This run uses the ASAP7 PDK with modified .lib files. The gates' delay, capacitance and power values were changed, so the results differ from those of the original ASAP7. The other PDK files (.lef, .gds, wire RC) are unchanged.

--- src/rtl/alu_seq_ctrl.sv ---
// alu_seq_ctrl: multi-cycle Fetch/Decode/Execute/WriteBack sequencer for the 16-bit ALU datapath.
// Build macro ALU_SEQ_BRANCH_EN turns codop 13 (BZ) / 14 (BN) into PC-relative conditional branches.
module alu_seq_ctrl #(
  parameter logic [15:0] PC_RESET = 16'h0000,
  parameter logic [15:0] PC_STEP  = 16'h0001,
  parameter int unsigned MAX_WAIT = 15
) (
  input  logic        clk,
  input  logic        rst_n,
  input  logic        start,
  output logic        imem_req,
  output logic [15:0] imem_addr,
  input  logic        imem_ack,
  input  logic [15:0] imem_data,
  output logic [2:0]  fsm,
  output logic [3:0]  codop,
  output logic [3:0]  rd_addr,
  output logic [3:0]  rs_addr,
  output logic [3:0]  rt_addr,
  output logic [15:0] imm,
  output logic        use_imm,
  output logic        rf_we,
  input  logic        alu_neg,
  input  logic        alu_zero,
  input  logic        alu_ovf,
  output logic [2:0]  flags,
  output logic [15:0] pc,
  output logic        busy,
  output logic        halted,
  output logic        fetch_err
);

  typedef enum logic [2:0] {
    S_IDLE   = 3'd0,
    S_WB     = 3'd1,
    S_FETCH  = 3'd2,
    S_DECODE = 3'd3,
    S_EXEC   = 3'd4,
    S_HALT   = 3'd5
  } state_t;

  localparam logic [3:0]  OP_HALT   = 4'd12;
  localparam logic        WAIT_EN   = (MAX_WAIT != 32'd0);
  localparam logic [15:0] WAIT_LAST = 16'(MAX_WAIT - 32'd1);
`ifdef ALU_SEQ_BRANCH_EN
  localparam logic [3:0]  OP_BZ     = 4'd13;
  localparam logic [3:0]  OP_BN     = 4'd14;
`endif

  state_t      state_q;
  logic [15:0] pc_q;
  logic [15:0] pc_d;
  logic [15:0] ir_q;
  logic [15:0] wait_q;
  logic [2:0]  flags_q;
  logic        imem_req_q;
  logic        rf_we_q;
  logic        busy_q;
  logic        halted_q;
  logic        fetch_err_q;
  logic        use_imm_q;

  // Arithmetic/logic/immediate codops write the register file and update flags.
  function automatic logic writes_rf(input logic [3:0] op);
    return (op <= 4'd10);
  endfunction

  function automatic logic is_imm_op(input logic [3:0] op);
    return (op >= 4'd6) && (op <= 4'd10);
  endfunction

  // Next PC applied at the end of WriteBack.
  always_comb begin
    pc_d = pc_q + PC_STEP;
`ifdef ALU_SEQ_BRANCH_EN
    if (((ir_q[15:12] == OP_BZ) && flags_q[1]) || ((ir_q[15:12] == OP_BN) && flags_q[2])) begin
      pc_d = pc_q + {{12{ir_q[3]}}, ir_q[3:0]};
    end else begin
      pc_d = pc_q + PC_STEP;
    end
`endif
  end

  // Sequencer state and all registered outputs.
  always_ff @(posedge clk or negedge rst_n) begin
    if (!rst_n) begin
      state_q     <= S_IDLE;
      pc_q        <= PC_RESET;
      ir_q        <= 16'h0000;
      wait_q      <= 16'h0000;
      flags_q     <= 3'b000;
      imem_req_q  <= 1'b0;
      rf_we_q     <= 1'b0;
      busy_q      <= 1'b0;
      halted_q    <= 1'b0;
      fetch_err_q <= 1'b0;
      use_imm_q   <= 1'b0;
    end else begin
      case (state_q)
        S_IDLE: begin
          if (start) begin
            state_q    <= S_FETCH;
            imem_req_q <= 1'b1;
            busy_q     <= 1'b1;
          end
        end
        S_FETCH: begin
          if (imem_ack) begin
            state_q    <= S_DECODE;
            imem_req_q <= 1'b0;
            ir_q       <= imem_data;
            use_imm_q  <= is_imm_op(imem_data[15:12]);
            wait_q     <= 16'h0000;
          end else if (WAIT_EN && (wait_q == WAIT_LAST)) begin
            state_q     <= S_HALT;
            imem_req_q  <= 1'b0;
            busy_q      <= 1'b0;
            halted_q    <= 1'b1;
            fetch_err_q <= 1'b1;
            wait_q      <= 16'h0000;
          end else begin
            wait_q <= wait_q + 16'd1;
          end
        end
        S_DECODE: begin
          if (ir_q[15:12] == OP_HALT) begin
            state_q  <= S_HALT;
            busy_q   <= 1'b0;
            halted_q <= 1'b1;
          end else begin
            state_q <= S_EXEC;
          end
        end
        S_EXEC: begin
          state_q <= S_WB;
          rf_we_q <= writes_rf(ir_q[15:12]);
        end
        S_WB: begin
          state_q    <= S_FETCH;
          imem_req_q <= 1'b1;
          rf_we_q    <= 1'b0;
          pc_q       <= pc_d;
          if (writes_rf(ir_q[15:12])) begin
            flags_q <= {alu_neg, alu_zero, alu_ovf};
          end
        end
        S_HALT: begin
          state_q <= S_HALT;
        end
        default: begin
          state_q    <= S_IDLE;
          imem_req_q <= 1'b0;
          rf_we_q    <= 1'b0;
          busy_q     <= 1'b0;
          halted_q   <= 1'b0;
        end
      endcase
    end
  end

  assign imem_req  = imem_req_q;
  assign imem_addr = pc_q;
  assign fsm       = state_q;
  assign codop     = ir_q[15:12];
  assign rd_addr   = ir_q[11:8];
  assign rs_addr   = ir_q[7:4];
  assign rt_addr   = ir_q[3:0];
  assign imm       = {12'h000, ir_q[3:0]};
  assign use_imm   = use_imm_q;
  assign rf_we     = rf_we_q;
  assign flags     = flags_q;
  assign pc        = pc_q;
  assign busy      = busy_q;
  assign halted    = halted_q;
  assign fetch_err = fetch_err_q;

endmodule
--- config.mk ---
export PLATFORM = asap7
export DESIGN_NAME = alu_seq_ctrl
export DESIGN_NICKNAME = d
export VERILOG_FILES = /design/src/rtl/alu_seq_ctrl.sv
export SDC_FILE = /design/constraint.sdc
export NUM_CORES = 1
export LEC_CHECK = 0
export BC_NLDM_LIB_FILES = /design/modified/asap7sc7p5t_AO_RVT_FF_nldm_211120.lib /design/modified/asap7sc7p5t_INVBUF_RVT_FF_nldm_220122.lib /design/modified/asap7sc7p5t_OA_RVT_FF_nldm_211120.lib /design/modified/asap7sc7p5t_SIMPLE_RVT_FF_nldm_211120.lib /design/modified/asap7sc7p5t_SEQ_RVT_FF_nldm_220123.lib
export BUFFER_PORTS_ARGS = -buffer_cell BUFx3_ASAP7_75t_R
export CORE_UTILIZATION = 54
export CORNER = BC
export DETAILED_ROUTE_END_ITERATION = 8
export GPL_ROUTABILITY_DRIVEN = 0
export PLACE_DENSITY = 0.81
export SYNTH_ARGS = -nofsm -noshare
export SYNTH_HDL_FRONTEND = slang
export SYNTH_SLANG_ARGS = --single-unit
--- constraint.sdc ---
# times in ps, capacitances in fF
create_clock -name clk -period 150 [get_ports clk]
set_input_delay 37.5 -clock clk [delete_from_list [all_inputs] [get_ports clk]]
set_output_delay 37.5 -clock clk [all_outputs]
set_load 0.5 [all_outputs]
--- asap7_excerpts/config.mk ---
# Excerpt of asap7/config.mk
# A value set with ?= is a default, which the design's own settings replace.
export DONT_USE_CELLS          = *x1p*_ASAP7* *xp*_ASAP7*
export DONT_USE_CELLS          += SDF* ICG*
export IO_PLACER_H             ?= M4
export IO_PLACER_V             ?= M5
export MIN_ROUTING_LAYER       ?= M2
export MIN_CLK_ROUTING_LAYER   ?= M4
export MAX_ROUTING_LAYER       ?= M7
--- asap7_excerpts/tech.lef ---
# Excerpt of asap7/lef/asap7_tech_1x_201209.lef
LAYER M1
  TYPE ROUTING ;
  DIRECTION VERTICAL ;
  PITCH 0.036 ;
  WIDTH 0.018 ;
END M1
LAYER M2
  TYPE ROUTING ;
  DIRECTION HORIZONTAL ;
  WIDTH 0.018 ;
  PITCH 0.045 0.036 ;
END M2
LAYER M3
  TYPE ROUTING ;
  DIRECTION VERTICAL ;
  PITCH 0.036 ;
  WIDTH 0.018 ;
END M3
LAYER M4
  TYPE ROUTING ;
  DIRECTION HORIZONTAL ;
  PITCH 0.048 ;
  WIDTH 0.024 ;
END M4
LAYER M5
  TYPE ROUTING ;
  DIRECTION VERTICAL ;
  PITCH 0.048 ;
  WIDTH 0.024 ;
END M5
LAYER M6
  TYPE ROUTING ;
  DIRECTION HORIZONTAL ;
  PITCH 0.064 ;
  WIDTH 0.032 ;
END M6
LAYER M7
  TYPE ROUTING ;
  DIRECTION VERTICAL ;
  PITCH 0.064 ;
  WIDTH 0.032 ;
  TYPE ROUTING ;
  DIRECTION VERTICAL ;
END M7
# Excerpt of asap7/lef/asap7sc7p5t_28_R_1x_220121a.lef
SITE asap7sc7p5t
  CLASS CORE ;
  SIZE 0.054 BY 0.270 ;
END asap7sc7p5t
--- asap7_excerpts/setRC.tcl ---
# Excerpt of asap7/setRC.tcl
# kohm/um and fF/um, for estimates until the routed wires are extracted.
set_layer_rc -layer M2 -resistance 4.62311E-02 -capacitance 1.84542E-01
set_layer_rc -layer M3 -resistance 3.63251E-02 -capacitance 1.53955E-01
set_layer_rc -layer M4 -resistance 2.03083E-02 -capacitance 1.89434E-01
set_layer_rc -layer M5 -resistance 1.93005E-02 -capacitance 1.71593E-01
set_layer_rc -layer M6 -resistance 1.18619E-02 -capacitance 1.76146E-01
set_layer_rc -layer M7 -resistance 1.25311E-02 -capacitance 1.47030E-01
set_wire_rc -signal -resistance 3.23151E-02 -capacitance 1.73323E-01
set_wire_rc -clock -resistance 5.13971E-02 -capacitance 1.44549E-01
--- asap7_excerpts/modified/cells.lib ---
/* Modified .lib (not the original ASAP7 values) */
/* An excerpt, not the whole library; the values are the modified ones that the flow read. Cells:
   for some kinds of gate, the type with the most total area after synthesis (run 1). Some cells of
   the worst setup path after synthesis (run 1) are included. Some of that path's arcs have their
   delay table, with only the index points near the path's slews and loads. Further tables are
   examples, with their first few index points only. Units and nominal conditions, the same in each
   file, are given once. Other cells, attributes and tables are omitted. */
/* /design/modified/asap7sc7p5t_AO_RVT_FF_nldm_211120.lib (modified) */
library (asap7sc7p5t_AO_RVT_FF_nldm_211120) {
  delay_model : table_lookup;
  capacitive_load_unit (1,ff);
  leakage_power_unit : "1pW";
  time_unit : "1ps";
  voltage_unit : "1V";
  nom_voltage : 0.77;
  lu_table_template (delay_template_7x7_x1) {
    variable_1 : input_net_transition;
    variable_2 : total_output_net_capacitance;
  }
  power_lut_template (power_template_7x7_x1) {
    variable_1 : input_transition_time;
    variable_2 : total_output_net_capacitance;
  }
  cell (AO21x1_ASAP7_75t_R) {
    area : 0.08748;
    leakage_power () {
      value : 34.4463;
    }
    pin (Y) {
      direction : output;
      function : "(A1 * A2) + (B)";
      timing () {
        related_pin : "A1";
        timing_sense : positive_unate;
        timing_type : combinational;
        cell_rise (delay_template_7x7_x1) {
          index_1 ("5, 10");
          index_2 ("0.72, 1.44, 2.88");
          values ( \
            "9.47523, 11.2232, 14.3541", \
            "10.1499, 11.9007, 15.0275" \
          );
        }
      }
      internal_power () {
        related_pin : "B";
        when : "(!A1 * !A2)";
        rise_power (power_template_7x7_x1) {
          index_1 ("5, 10");
          index_2 ("0.72, 1.44, 2.88");
          values ( \
            "0.0660184, 0.0691242, 0.0718176", \
            "0.0628485, 0.0654041, 0.0681919" \
          );
        }
      }
    }
    pin (A1) {
      direction : input;
      capacitance : 0.551807;
      rise_capacitance : 0.551807;
      fall_capacitance : 0.544321;
    }
    pin (A2) {
      direction : input;
      capacitance : 0.564414;
      rise_capacitance : 0.564414;
      fall_capacitance : 0.564261;
    }
    pin (B) {
      direction : input;
      capacitance : 0.564672;
      rise_capacitance : 0.557868;
      fall_capacitance : 0.564672;
    }
  }
}
/* /design/modified/asap7sc7p5t_INVBUF_RVT_FF_nldm_220122.lib (modified) */
library (asap7sc7p5t_INVBUF_RVT_FF_nldm_211120) {
  lu_table_template (delay_template_7x7_x1) {
    variable_1 : input_net_transition;
    variable_2 : total_output_net_capacitance;
  }
  power_lut_template (power_template_7x7_x1) {
    variable_1 : input_transition_time;
    variable_2 : total_output_net_capacitance;
  }
  cell (BUFx2_ASAP7_75t_R) {
    area : 0.0729;
    leakage_power () {
      value : 44.3591;
    }
    pin (Y) {
      direction : output;
      function : "A";
      timing () {
        related_pin : "A";
        timing_sense : positive_unate;
        timing_type : combinational;
        cell_fall (delay_template_7x7_x1) {
          index_1 ("5, 10, 20");
          index_2 ("2.88, 5.76, 11.52");
          values ( \
            "9.3633, 11.6526, 15.8178", \
            "10.3471, 12.6188, 16.7827", \
            "12.2276, 14.501, 18.6396" \
          );
        }
      }
      internal_power () {
        related_pin : "A";
        rise_power (power_template_7x7_x1) {
          index_1 ("5, 10");
          index_2 ("1.44, 2.88, 5.76");
          values ( \
            "0.144196, 0.150777, 0.157761", \
            "0.13988, 0.14561, 0.152259" \
          );
        }
      }
    }
    pin (A) {
      direction : input;
      capacitance : 0.744384;
      rise_capacitance : 0.744384;
      fall_capacitance : 0.743951;
    }
  }
  cell (INVx1_ASAP7_75t_R) {
    area : 0.04374;
    leakage_power () {
      value : 24.4622;
    }
    pin (Y) {
      direction : output;
      function : "!A";
      timing () {
        related_pin : "A";
        timing_sense : negative_unate;
        timing_type : combinational;
        cell_rise (delay_template_7x7_x1) {
          index_1 ("5, 10");
          index_2 ("0.72, 1.44, 2.88");
          values ( \
            "4.68473, 6.46604, 9.95413", \
            "6.01789, 7.98289, 11.4553" \
          );
        }
      }
    }
    pin (A) {
      direction : input;
      capacitance : 0.690553;
      rise_capacitance : 0.690515;
      fall_capacitance : 0.690553;
    }
  }
}
/* /design/modified/asap7sc7p5t_OA_RVT_FF_nldm_211120.lib (modified) */
library (asap7sc7p5t_OA_RVT_FF_nldm_211120) {
  lu_table_template (delay_template_7x7_x1) {
    variable_1 : input_net_transition;
    variable_2 : total_output_net_capacitance;
  }
  cell (OAI21x1_ASAP7_75t_R) {
    area : 0.11664;
    leakage_power () {
      value : 42.1243;
    }
    pin (Y) {
      direction : output;
      function : "(!A1 * !A2) + (!B)";
      timing () {
        related_pin : "A1";
        timing_sense : negative_unate;
        timing_type : combinational;
        cell_rise (delay_template_7x7_x1) {
          index_1 ("5, 10");
          index_2 ("0.72, 1.44");
          values ( \
            "4.6507, 5.81942", \
            "5.56901, 6.71939" \
          );
        }
      }
    }
    pin (A1) {
      direction : input;
      capacitance : 1.22682;
      rise_capacitance : 1.22682;
      fall_capacitance : 1.21267;
    }
    pin (A2) {
      direction : input;
      capacitance : 1.06813;
      rise_capacitance : 1.06683;
      fall_capacitance : 1.06813;
    }
    pin (B) {
      direction : input;
      capacitance : 1.3651;
      rise_capacitance : 1.36449;
      fall_capacitance : 1.3651;
    }
  }
}
/* /design/modified/asap7sc7p5t_SIMPLE_RVT_FF_nldm_211120.lib (modified) */
library (asap7sc7p5t_SIMPLE_RVT_FF_nldm_250407) {
  lu_table_template (delay_template_7x7) {
    variable_1 : input_net_transition;
    variable_2 : total_output_net_capacitance;
  }
  cell (AND2x2_ASAP7_75t_R) {
    area : 0.08748;
    cell_leakage_power : 56.6615;
    leakage_power () {
      value : 56.6615;
    }
    pin (Y) {
      direction : output;
      function : "(A * B)";
      timing () {
        related_pin : "B";
        timing_sense : positive_unate;
        timing_type : combinational;
        cell_rise (delay_template_7x7) {
          index_1 ("5, 10");
          index_2 ("1.44, 2.88, 5.76");
          values ( \
            "9.45919, 11.0916, 13.8984", \
            "10.4048, 12.0301, 14.8456" \
          );
        }
      }
    }
    pin (A) {
      direction : input;
      capacitance : 0.588148;
      rise_capacitance : 0.588148;
      fall_capacitance : 0.576405;
    }
    pin (B) {
      direction : input;
      capacitance : 0.600091;
      rise_capacitance : 0.599185;
      fall_capacitance : 0.600091;
    }
  }
  cell (MAJx2_ASAP7_75t_R) {
    area : 0.13122;
    cell_leakage_power : 75.4583;
    leakage_power () {
      value : 75.4583;
    }
    pin (Y) {
      direction : output;
      function : "(A * B) + (A * C) + (B * C)";
      timing () {
        related_pin : "A";
        timing_sense : positive_unate;
        timing_type : combinational;
        cell_rise (delay_template_7x7) {
          index_1 ("5, 10");
          index_2 ("1.44, 2.88, 5.76");
          values ( \
            "10.0475, 11.602, 14.2612", \
            "10.9207, 12.4728, 15.1256" \
          );
        }
      }
    }
    pin (A) {
      direction : input;
      capacitance : 0.792107;
      rise_capacitance : 0.792107;
      fall_capacitance : 0.79174;
    }
    pin (B) {
      direction : input;
      capacitance : 1.50084;
      rise_capacitance : 1.48758;
      fall_capacitance : 1.50084;
    }
    pin (C) {
      direction : input;
      capacitance : 1.29247;
      rise_capacitance : 1.28941;
      fall_capacitance : 1.29247;
    }
  }
  cell (NAND2x1_ASAP7_75t_R) {
    area : 0.08748;
    cell_leakage_power : 29.9393;
    leakage_power () {
      value : 29.9393;
    }
    pin (Y) {
      direction : output;
      function : "(!A) + (!B)";
      timing () {
        related_pin : "A";
        timing_sense : negative_unate;
        timing_type : combinational;
        cell_rise (delay_template_7x7) {
          index_1 ("5, 10");
          index_2 ("0.72, 1.44");
          values ( \
            "7.59984, 9.56206", \
            "9.2061, 11.18" \
          );
        }
      }
    }
    pin (A) {
      direction : input;
      capacitance : 1.14372;
      rise_capacitance : 1.14372;
      fall_capacitance : 1.10803;
    }
    pin (B) {
      direction : input;
      capacitance : 1.14538;
      rise_capacitance : 1.14368;
      fall_capacitance : 1.14538;
    }
  }
  cell (NOR2x1_ASAP7_75t_R) {
    area : 0.08748;
    cell_leakage_power : 18.8079;
    leakage_power () {
      value : 18.8079;
    }
    pin (Y) {
      direction : output;
      function : "(!A * !B)";
      timing () {
        related_pin : "A";
        timing_sense : negative_unate;
        timing_type : combinational;
        cell_rise (delay_template_7x7) {
          index_1 ("5, 10, 20");
          index_2 ("0.72, 1.44");
          values ( \
            "6.93307, 8.86336", \
            "8.1784, 10.1703", \
            "9.78279, 12.1577" \
          );
        }
      }
    }
    pin (A) {
      direction : input;
      capacitance : 1.15481;
      rise_capacitance : 1.11592;
      fall_capacitance : 1.15481;
    }
    pin (B) {
      direction : input;
      capacitance : 1.17044;
      rise_capacitance : 1.17044;
      fall_capacitance : 1.16836;
    }
  }
  cell (OR3x1_ASAP7_75t_R) {
    area : 0.08748;
    cell_leakage_power : 45.8682;
    leakage_power () {
      value : 45.8682;
    }
    pin (Y) {
      direction : output;
      function : "(A) + (B) + (C)";
    }
    pin (A) {
      direction : input;
      capacitance : 0.647158;
      rise_capacitance : 0.647158;
      fall_capacitance : 0.645942;
    }
    pin (B) {
      direction : input;
      capacitance : 0.607055;
      rise_capacitance : 0.595445;
      fall_capacitance : 0.607055;
    }
    pin (C) {
      direction : input;
      capacitance : 0.639805;
      rise_capacitance : 0.626831;
      fall_capacitance : 0.639805;
    }
  }
  cell (OR4x1_ASAP7_75t_R) {
    area : 0.10206;
    pin (Y) {
      direction : output;
      function : "(A) + (B) + (C) + (D)";
      timing () {
        related_pin : "A";
        timing_sense : positive_unate;
        timing_type : combinational;
        cell_fall (delay_template_7x7) {
          index_1 ("10, 20");
          index_2 ("0.72, 1.44");
          values ( \
            "15.6969, 17.6833", \
            "17.5631, 19.5398" \
          );
        }
      }
      timing () {
        related_pin : "C";
        timing_sense : positive_unate;
        timing_type : combinational;
        cell_fall (delay_template_7x7) {
          index_1 ("10, 20, 40");
          index_2 ("1.44, 2.88, 5.76, 11.52");
          values ( \
            "19.8537, 23.1034, 28.5697, 38.3135", \
            "21.0705, 24.3204, 29.7886, 39.532", \
            "23.1981, 26.4887, 32.0151, 41.7812" \
          );
        }
      }
    }
    pin (A) {
      direction : input;
      capacitance : 0.650361;
      rise_capacitance : 0.650361;
      fall_capacitance : 0.648826;
    }
    pin (B) {
      direction : input;
      capacitance : 0.607509;
      rise_capacitance : 0.596123;
      fall_capacitance : 0.607509;
    }
    pin (C) {
      direction : input;
      capacitance : 0.606211;
      rise_capacitance : 0.593669;
      fall_capacitance : 0.606211;
    }
    pin (D) {
      direction : input;
      capacitance : 0.624139;
      rise_capacitance : 0.610503;
      fall_capacitance : 0.624139;
    }
  }
  cell (TIEHIx1_ASAP7_75t_R) {
    area : 0.04374;
    cell_leakage_power : 0.735119;
    leakage_power () {
      value : 0.735119;
    }
    pin (H) {
      direction : output;
      function : "1";
    }
  }
  cell (XNOR2x2_ASAP7_75t_R) {
    area : 0.16038;
    cell_leakage_power : 64.8333;
    leakage_power () {
      value : 64.8333;
    }
    pin (Y) {
      direction : output;
      function : "(A * B) + (!A * !B)";
    }
    pin (A) {
      direction : input;
      capacitance : 1.32033;
      rise_capacitance : 1.31251;
      fall_capacitance : 1.32033;
    }
    pin (B) {
      direction : input;
      capacitance : 1.23749;
      rise_capacitance : 1.23749;
      fall_capacitance : 1.12022;
    }
  }
  cell (XOR2x2_ASAP7_75t_R) {
    area : 0.16038;
    pin (Y) {
      direction : output;
      function : "(A * !B) + (!A * B)";
      timing () {
        related_pin : "B";
        timing_sense : non_unate;
        timing_type : combinational;
        cell_rise (delay_template_7x7) {
          index_1 ("10, 20, 40");
          index_2 ("1.44, 2.88");
          values ( \
            "13.7117, 15.1296", \
            "15.3102, 16.7269", \
            "17.7018, 19.1121" \
          );
        }
      }
    }
    pin (A) {
      direction : input;
      capacitance : 1.21491;
      rise_capacitance : 1.12084;
      fall_capacitance : 1.21491;
    }
    pin (B) {
      direction : input;
      capacitance : 1.31972;
      rise_capacitance : 1.31972;
      fall_capacitance : 1.31174;
    }
  }
}
/* /design/modified/asap7sc7p5t_SEQ_RVT_FF_nldm_220123.lib (modified) */
library (asap7sc7p5t_SEQ_RVT_FF_nldm_220123) {
  lu_table_template (delay_template_7x7) {
    variable_1 : input_net_transition;
    variable_2 : total_output_net_capacitance;
  }
  power_lut_template (passive_power_template_7x1) {
    variable_1 : input_transition_time;
  }
  cell (DFFASRHQNx1_ASAP7_75t_R) {
    area : 0.37908;
    leakage_power () {
      value : 122.029;
    }
    pin (QN) {
      direction : output;
      function : "IQN";
      timing () {
        related_pin : "CLK";
        timing_sense : non_unate;
        timing_type : rising_edge;
        cell_fall (delay_template_7x7) {
          index_1 ("5, 10");
          index_2 ("1.44, 2.88, 5.76");
          values ( \
            "21.838, 25.2486, 30.4505", \
            "22.6681, 26.079, 31.2794" \
          );
        }
      }
    }
    pin (CLK) {
      direction : input;
      capacitance : 0.644035;
      rise_capacitance : 0.644035;
      fall_capacitance : 0.643786;
      internal_power () {
        when : "(!D * !RESETN * !SETN * !QN)";
        rise_power (passive_power_template_7x1) {
          index_1 ("5, 10, 20");
          values ( \
            "0.18063, 0.178016, 0.175485" \
          );
        }
      }
    }
    pin (D) {
      direction : input;
      capacitance : 0.797989;
      rise_capacitance : 0.797989;
      fall_capacitance : 0.794254;
    }
    pin (RESETN) {
      direction : input;
      capacitance : 1.02772;
      rise_capacitance : 1.02772;
      fall_capacitance : 1.02439;
    }
    pin (SETN) {
      direction : input;
      capacitance : 1.49051;
      rise_capacitance : 1.4875;
      fall_capacitance : 1.49051;
    }
    ff (IQN,IQNN) {
      clear : "!SETN";
      clocked_on : "CLK";
      next_state : "!D";
      preset : "!RESETN";
    }
  }
}
(results with the modified .lib)
---- The excerpt's cells in the synthesized netlist (run 1) ----
cells by type
  cell                           number  area (µm²)
  DFFASRHQNx1                    60      22.745
  AO21x1                         36      3.149
  BUFx2                          39      2.843
  INVx1                          54      2.362
  AND2x2                         24      2.100
  XNOR2x2                        13      2.085
  OR3x1                          20      1.750
  OAI21x1                        12      1.400
  OR4x1                          11      1.123
  NOR2x1                         9       0.787
  NAND2x1                        6       0.525
  XOR2x2                         2       0.321
  MAJx2                          1       0.131
  TIEHIx1                        1       0.044
  types not in the excerpt (19)  50      5.322
  all cells                      338     46.685

---- Slew, load and delay along the worst setup path after synthesis (run 1) ----
OpenSTA, ideal clock, no wires.
start of the path
  path kind ............................... register to register
  clock arrival at the launching flip-flop .. 0.0 ps
arcs
  cell         arc      transitions  slew at the input (ps)  load capacitance (fF)  arc delay (ps)  arrival at the output (ps)
  DFFASRHQNx1  CLK->QN  rise->fall   0.0                     3.76                   26.0            26.0
  OR4x1        A->Y     fall->fall   16.7                    0.74                   17.0            43.0
  BUFx2        A->Y     fall->fall   6.9                     6.16                   12.3            55.3
  OR4x1        C->Y     fall->fall   10.9                    4.69                   26.6            82.0
  OR4x1        C->Y     fall->fall   20.2                    1.94                   22.2            104.2
  XOR2x2       B->Y     fall->rise   11.1                    0.60                   13.1            117.3
  AND2x2       B->Y     rise->rise   3.6                     0.80                   8.5             125.7
end of the path
  arrival ................................. 125.7 ps
  required time ........................... 142.2 ps
  setup slack ............................. 16.5 ps

(results with the modified .lib)
==> flow_summary.json, run 1 <==
{
  "cts.path.max_buffers": 2,
  "clk_latency_ps": 29,
  "rr_worst_depth": 5,
  "async_flop_share": 1.00,
  "routedWlPerCell_um": 1.70,
  "cp-start-kind": "flop",
  "hold_class": "in2reg",
  "final-seq-area_um2": 22.7,
  "grt_overflow": 0,
  "cts_buffers": 9,
  "postCtsHoldBufs": 0,
  "grt_max_degree": 35,
  "holdPathStages": 2,
  "ant_nets": 0,
  "hold_viol": 0,
  "nNetsFinal": 494,
  "core_um2": 84.8,
  "h-tree-depth": 3,
  "grtUsageTotal": 0.0908,
  "critPathSlowestCell": "DFFASRHQNx1",
  "drive_above_1_share": 0.353,
  "cts_tree": "built",
  "grt_pass1_wl_um": 1470,
  "clock_tree.root_cell": "BUFx2",
  "grtUsagem4": 0.0426,
  "maxSlewHeadroom": 0.799,
  "p_comb_frac": 0.554,
  "power.leakage_uw": 0.0160,
  "dr.first_iter.drc_count": 67,
  "worstPathArrival_ps": 102,
  "ys_ff_latch": 60,
  "layout_common_cells": "93 x BUFx3, 60 x DFFASRHQNx1, 60 x TIEHIx1",
  "fp-row-count": 34,
  "setup_viol_count_final": 0,
  "crit_path_end_kind": "output pin",
  "routed_wirelength_um": 923,
  "dp_hpwl_um": 703,
  "path_max_fanout": 9,
  "swShare": 0.519,
  "crit_type": "reg2out",
  "initial_core_util": 0.551,
  "clkTransAtPathRegs_ps": 17,
  "power_frac_seq": 0.266,
  "setup_slack_ps": 10.9,
  "syn2layout_area_growth_pct": 24.3,
  "setup-tns-final_ps": 0,
  "design_area_um2": 58.0,
  "critical_path_required_ps": 113,
  "critical_path_buf_inv_count": 2,
  "tightest_slew_ps": 64.3,
  "die-area_um2": 128,
  "fmax_ghz": 7.19,
  "chipWidth_um": 11.3,
  "drt-vias-per-instance": 6.33,
  "synth_cells": 338,
  "status": "finished clean",
  "synth_area_per_cell_um2": 0.138,
  "m2_usage": 0.197,
  "grtUsagem3": 0.174,
  "postPlaceCellArea_um2": 56.9,
  "antenna_cells": 0,
  "synth_flop_cell": "DFFASRHQNx1",
  "port_buffers": 86,
  "pin_count": 99,
  "ir_worst_vdd_uv": 9040,
  "critical_path_depth": 2,
  "critical_path.cell_chain": "INVx1 > BUFx3",
  "synthesis.area_um2": 46.7,
  "powerDensity_nw_per_um2": 33000,
  "synth_cell_types": 33,
  "drc": 0,
  "pre_cts_slack_ps": 15.8,
  "cts-resized-gates": 0,
  "busiest_layer": "M2",
  "fillers": 463,
  "vias": 3444,
  "dr.pass1.iters": 4,
  "maxCapViolCount": 0,
  "final_common_cell": "BUFx3",
  "rsz0062_at_grt": "no",
  "cts_setup_buffers": 0,
  "ys_seq_area_frac": 0.487,
  "fin_crit_ps": 139,
  "die_h_um": 11.3,
  "p_sw_uw": 992,
  "slowest_delay_ps": 35,
  "finalClockSkew_ps": 2.92,
  "cellInternalPower_uw": 921,
  "multi_input_area_um2": 18.4,
  "finalCritPeriodShare": 0.927,
  "power_frac_clock": 0.181,
  "grt_pass1_vias": 3211,
  "cp_top_family": "buffers and inverters",
  "cts.sinks": 60,
  "yosysWarnings": 1,
  "slew_viol_final": 0
}
-- metal layers --
metal | part of all wire | routed length (µm)
M7 | 0 | 0
M4 | 0.15 | 141
M5 | 0.054 | 50
M6 | 0 | 0
M2 | 0.32 | 297
M3 | 0.47 | 434
-- cells by family after synthesis --
| kind of cell | share of synthesized area |
|---|---|
| buffers and inverters | 0.118 |
| AOI/OAI and AO/OA | 0.156 |
| and+or+nand+nor | 0.179 |
| other | 0.00187 |
| adders and majority gates | 0.00281 |
| xor gates and xnor gates | 0.0553 |
| DFF | 0.487 |
-- cells in the mapped netlist, drive strengths merged (3+ instances only) --
master / n / area, µm²
DFFASRHQN: 60 / 22.7
NOR2: 9 / 0.787
NAND2: 6 / 0.525
AOI21: 5 / 0.583
XNOR2: 14 / 2.26
OAI21: 12 / 1.40
AND3: 9 / 0.787
OR3: 20 / 1.75
AO32: 3 / 0.350
INV: 54 / 2.36
OR4: 12 / 1.24
AND2: 24 / 2.10
AO21: 36 / 3.15
BUF: 42 / 3.13
OR2: 7 / 0.612
OA21: 8 / 0.816
-- stage by stage --
stage / util / std cells / power (µW) / hold WS [ps]
finish: 0.685 / 544 / 1910 / 17.4
CTS: 0.685 / 544 / 1920 / 16.8
floorplan: - / 408 / 1280 / 19.1
detailed placement: 0.671 / 528 / 1580 / 20.1
global placement: 0.671 / 528 / 1560 / 19.9
global route: 0.685 / 544 / 2010 / 14.7
-- flip-flops by register name (all words and copies together) (netlist names), 3 cells and up --
| signal | flops |
|---|---|
| fsm | 3 |
| flags | 3 |
| wait_q | 16 |
| imem_addr | 16 |
| ir_q | 16 |
-- worst register-to-register path, stage delays in order, from the launching register on --
cell         delay, ps
DFFASRHQNx1         27
OR4x1               19
OR4x2               27
OR4x1               27
OR4x1               23
XNOR2x1              5
-- power groups by stage --
stage,sequential [µW],combinational (µW),clock (µW)
after floorplan,485,795,0
after global placement,510,1050,0
after detailed placement,516,1060,0
after CTS,509,1070,347
after global routing,518,1120,368
final,508,1060,345
-- final cells by class --
cell class,count,area share
multi-input cells,180,0.316
clock inverters,7,0.00854
well taps,68,0.0342
flip-flops and latches,60,0.392
inverters,54,0.0407
repair buffers,94,0.143
tie cells,72,0.0543
clock buffers,9,0.0113
-- final timing paths --
check	from	endpoint	slack [ps]
worst max-delay path	fsm[0]	fsm[0]	11
worst min-delay path	alu_neg	flags[2]	17
worst max register to register	imem_addr[4]	imem_addr[15]	13
worst min register to register	fetch_err	fetch_err	20
max in group asynchronous	rst_n	ir_q[6]	94
min in group asynchronous	rst_n	wait_q[6]	18
Power figures use the tool's default switching activity.
==> run 2: changes to the inputs <==
CAP_MARGIN = 20   (was default)
CORE_ASPECT_RATIO = 0.5   (was default)
(results with the modified .lib)
==> flow_summary.json, run 2 (synthesis results as in run 1) <==
{
  "drive_above_1_share": 0.354,
  "routed_wirelength_um": 877,
  "path_max_fanout": 16,
  "rsz0062_at_grt": "no",
  "critical_path.cell_chain": "BUFx3 > INVx1 > BUFx3",
  "m2_length_um": 314,
  "wl_m4_um": 110,
  "setup-tns-final_ps": 0,
  "r2r_end": "imem_addr[15]",
  "slowest_delay_ps": 25,
  "grt_pass1_wl_um": 1430,
  "layout_common_cells": "94 x BUFx3, 60 x DFFASRHQNx1, 60 x TIEHIx1",
  "pre_cts_slack_ps": 18.0,
  "clk_latency_ps": 29,
  "cp_top_family": "buffers and inverters",
  "maxCapViolCount": 0,
  "dr.first_iter.drc_count": 53,
  "port_buffers": 86,
  "nNetsFinal": 495,
  "wl_m3_um": 406,
  "crit_type": "reg2out",
  "core_um2": 85.0,
  "final_common_cell": "BUFx3",
  "vias": 3376,
  "hold_class": "in2async",
  "cp-endpoint": "fsm[1]",
  "die-area_um2": 130,
  "rr_worst_depth": 5,
  "clkTransAtPathRegs_ps": 12,
  "h-tree-depth": 3,
  "drt-vias-per-instance": 6.43,
  "dr.pass1.iters": 4,
  "cp-start-kind": "flop",
  "grtUsageTotal": 0.0854,
  "initial_core_util": 0.549,
  "die_h_um": 8.58,
  "cts.sinks": 60,
  "fillers": 468,
  "crit_start": "fsm[1]",
  "total_power_uw": 1950,
  "setup_slack_ps": 12.7,
  "status": "finished clean",
  "finalClockSkew_ps": 2.19,
  "maxSlewHeadroom": 0.791,
  "fin_crit_ps": 137,
  "routedWlPerCell_um": 1.67,
  "fmax_ghz": 7.28,
  "power.leakage_uw": 0.0162,
  "grt_max_degree": 28,
  "crit_top_cell": "BUFx3",
  "dp_hpwl_um": 667,
  "setup_viol_count_final": 0,
  "slew_viol_final": 0,
  "cts_tree": "built",
  "grt_pass1_vias": 3108,
  "ant_nets": 0,
  "finalCritPeriodShare": 0.915,
  "critical_path_required_ps": 113,
  "critical_path_buf_inv_count": 3,
  "antenna_cells": 0,
  "reg2reg_slack_ps": 16,
  "drc": 0,
  "ir_worst_vdd_uv": 8320,
  "cts-resized-gates": 0,
  "grt_overflow": 0,
  "tightest_slew_ps": 66.8,
  "clock_tree.root_cell": "BUFx4",
  "hold_viol": 0,
  "worstPathArrival_ps": 100,
  "cts_buffers": 9,
  "cts_setup_buffers": 0,
  "crit_path_end_kind": "output pin",
  "chipWidth_um": 15.1,
  "pin_count": 99,
  "critical_path_depth": 3,
  "powerDensity_nw_per_um2": 33700,
  "syn2layout_area_growth_pct": 23.8,
  "postCtsHoldBufs": 0,
  "r2r_start": "imem_addr[4]",
  "critPathSlowestCell": "DFFASRHQNx1",
  "fp-row-count": 24,
  "cts.path.max_buffers": 2
}
[run 2: changes by cell type in the layout (fill, tap and decap cells not counted)]
| cell | change |
|---|---|
| BUFx2 | -9 |
| INVx3 | +1 |
| INVx4 | -2 |
| BUFx4 | +9 |
| BUFx3 | +1 |
| INVx5 | +1 |
[run 2: worst min path at each step]
stage	start	end	cells after the start
2_1_floorplan	fetch_err	fetch_err	1
3_3_place_gp	fetch_err	fetch_err	1
3_5_place_dp	fetch_err	fetch_err	1
4_1_cts	rst_n	flags[2]	1
5_1_grt	rst_n	flags[2]	1
6_report	rst_n	flags[2]	1
[run 2: layout make-up]
cell class                 instances  area [µm²]  share of cell area
clock buffer                       9       0.919              0.0159
clock inverter                     7       0.496             0.00858
inverter                          54        2.36              0.0409
multi-input combinational        180        18.4               0.318
sequential                        60        22.7               0.394
tap                               48        1.40              0.0242
tie                               72        3.15              0.0545
timing repair buffer              95        8.37               0.145
[run 2: worst reg2reg max path: stages, from the launching register on]
cell	delay (ps)
DFFASRHQNx1	26
OR4x1	19
OR4x2	27
OR4x1	26
OR4x1	23
XNOR2x1	5
[run 2: report_power, final]
group / total, µW / internal, µW / switching, µW
combinational: 1050 / 466 / 588
clock: 385 / 107 / 277
sequential: 511 / 390 / 121
total: 1950 / 964 / 986
[run 2: per-stage QoR]
stage	utilization	hold WS, ps	instance area (µm²)	std cells
floorplan	-	19.1	49.7	408
global placement	0.663	19.9	56.4	509
CTS	0.680	15.4	57.8	525
finish	0.680	12.2	57.8	525
detailed placement	0.663	20.0	56.4	509
global route	0.680	14.1	57.8	525
[run 2: routing by layer]
layer	global-route usage	vias up	share of wire
M2	0.185	1807	0.36
M7	0	-	0
M5	0.0287	0	0.052
M3	0.153	229	0.46
M1	-	1267	-
M6	0	0	0
M4	0.0556	73	0.13
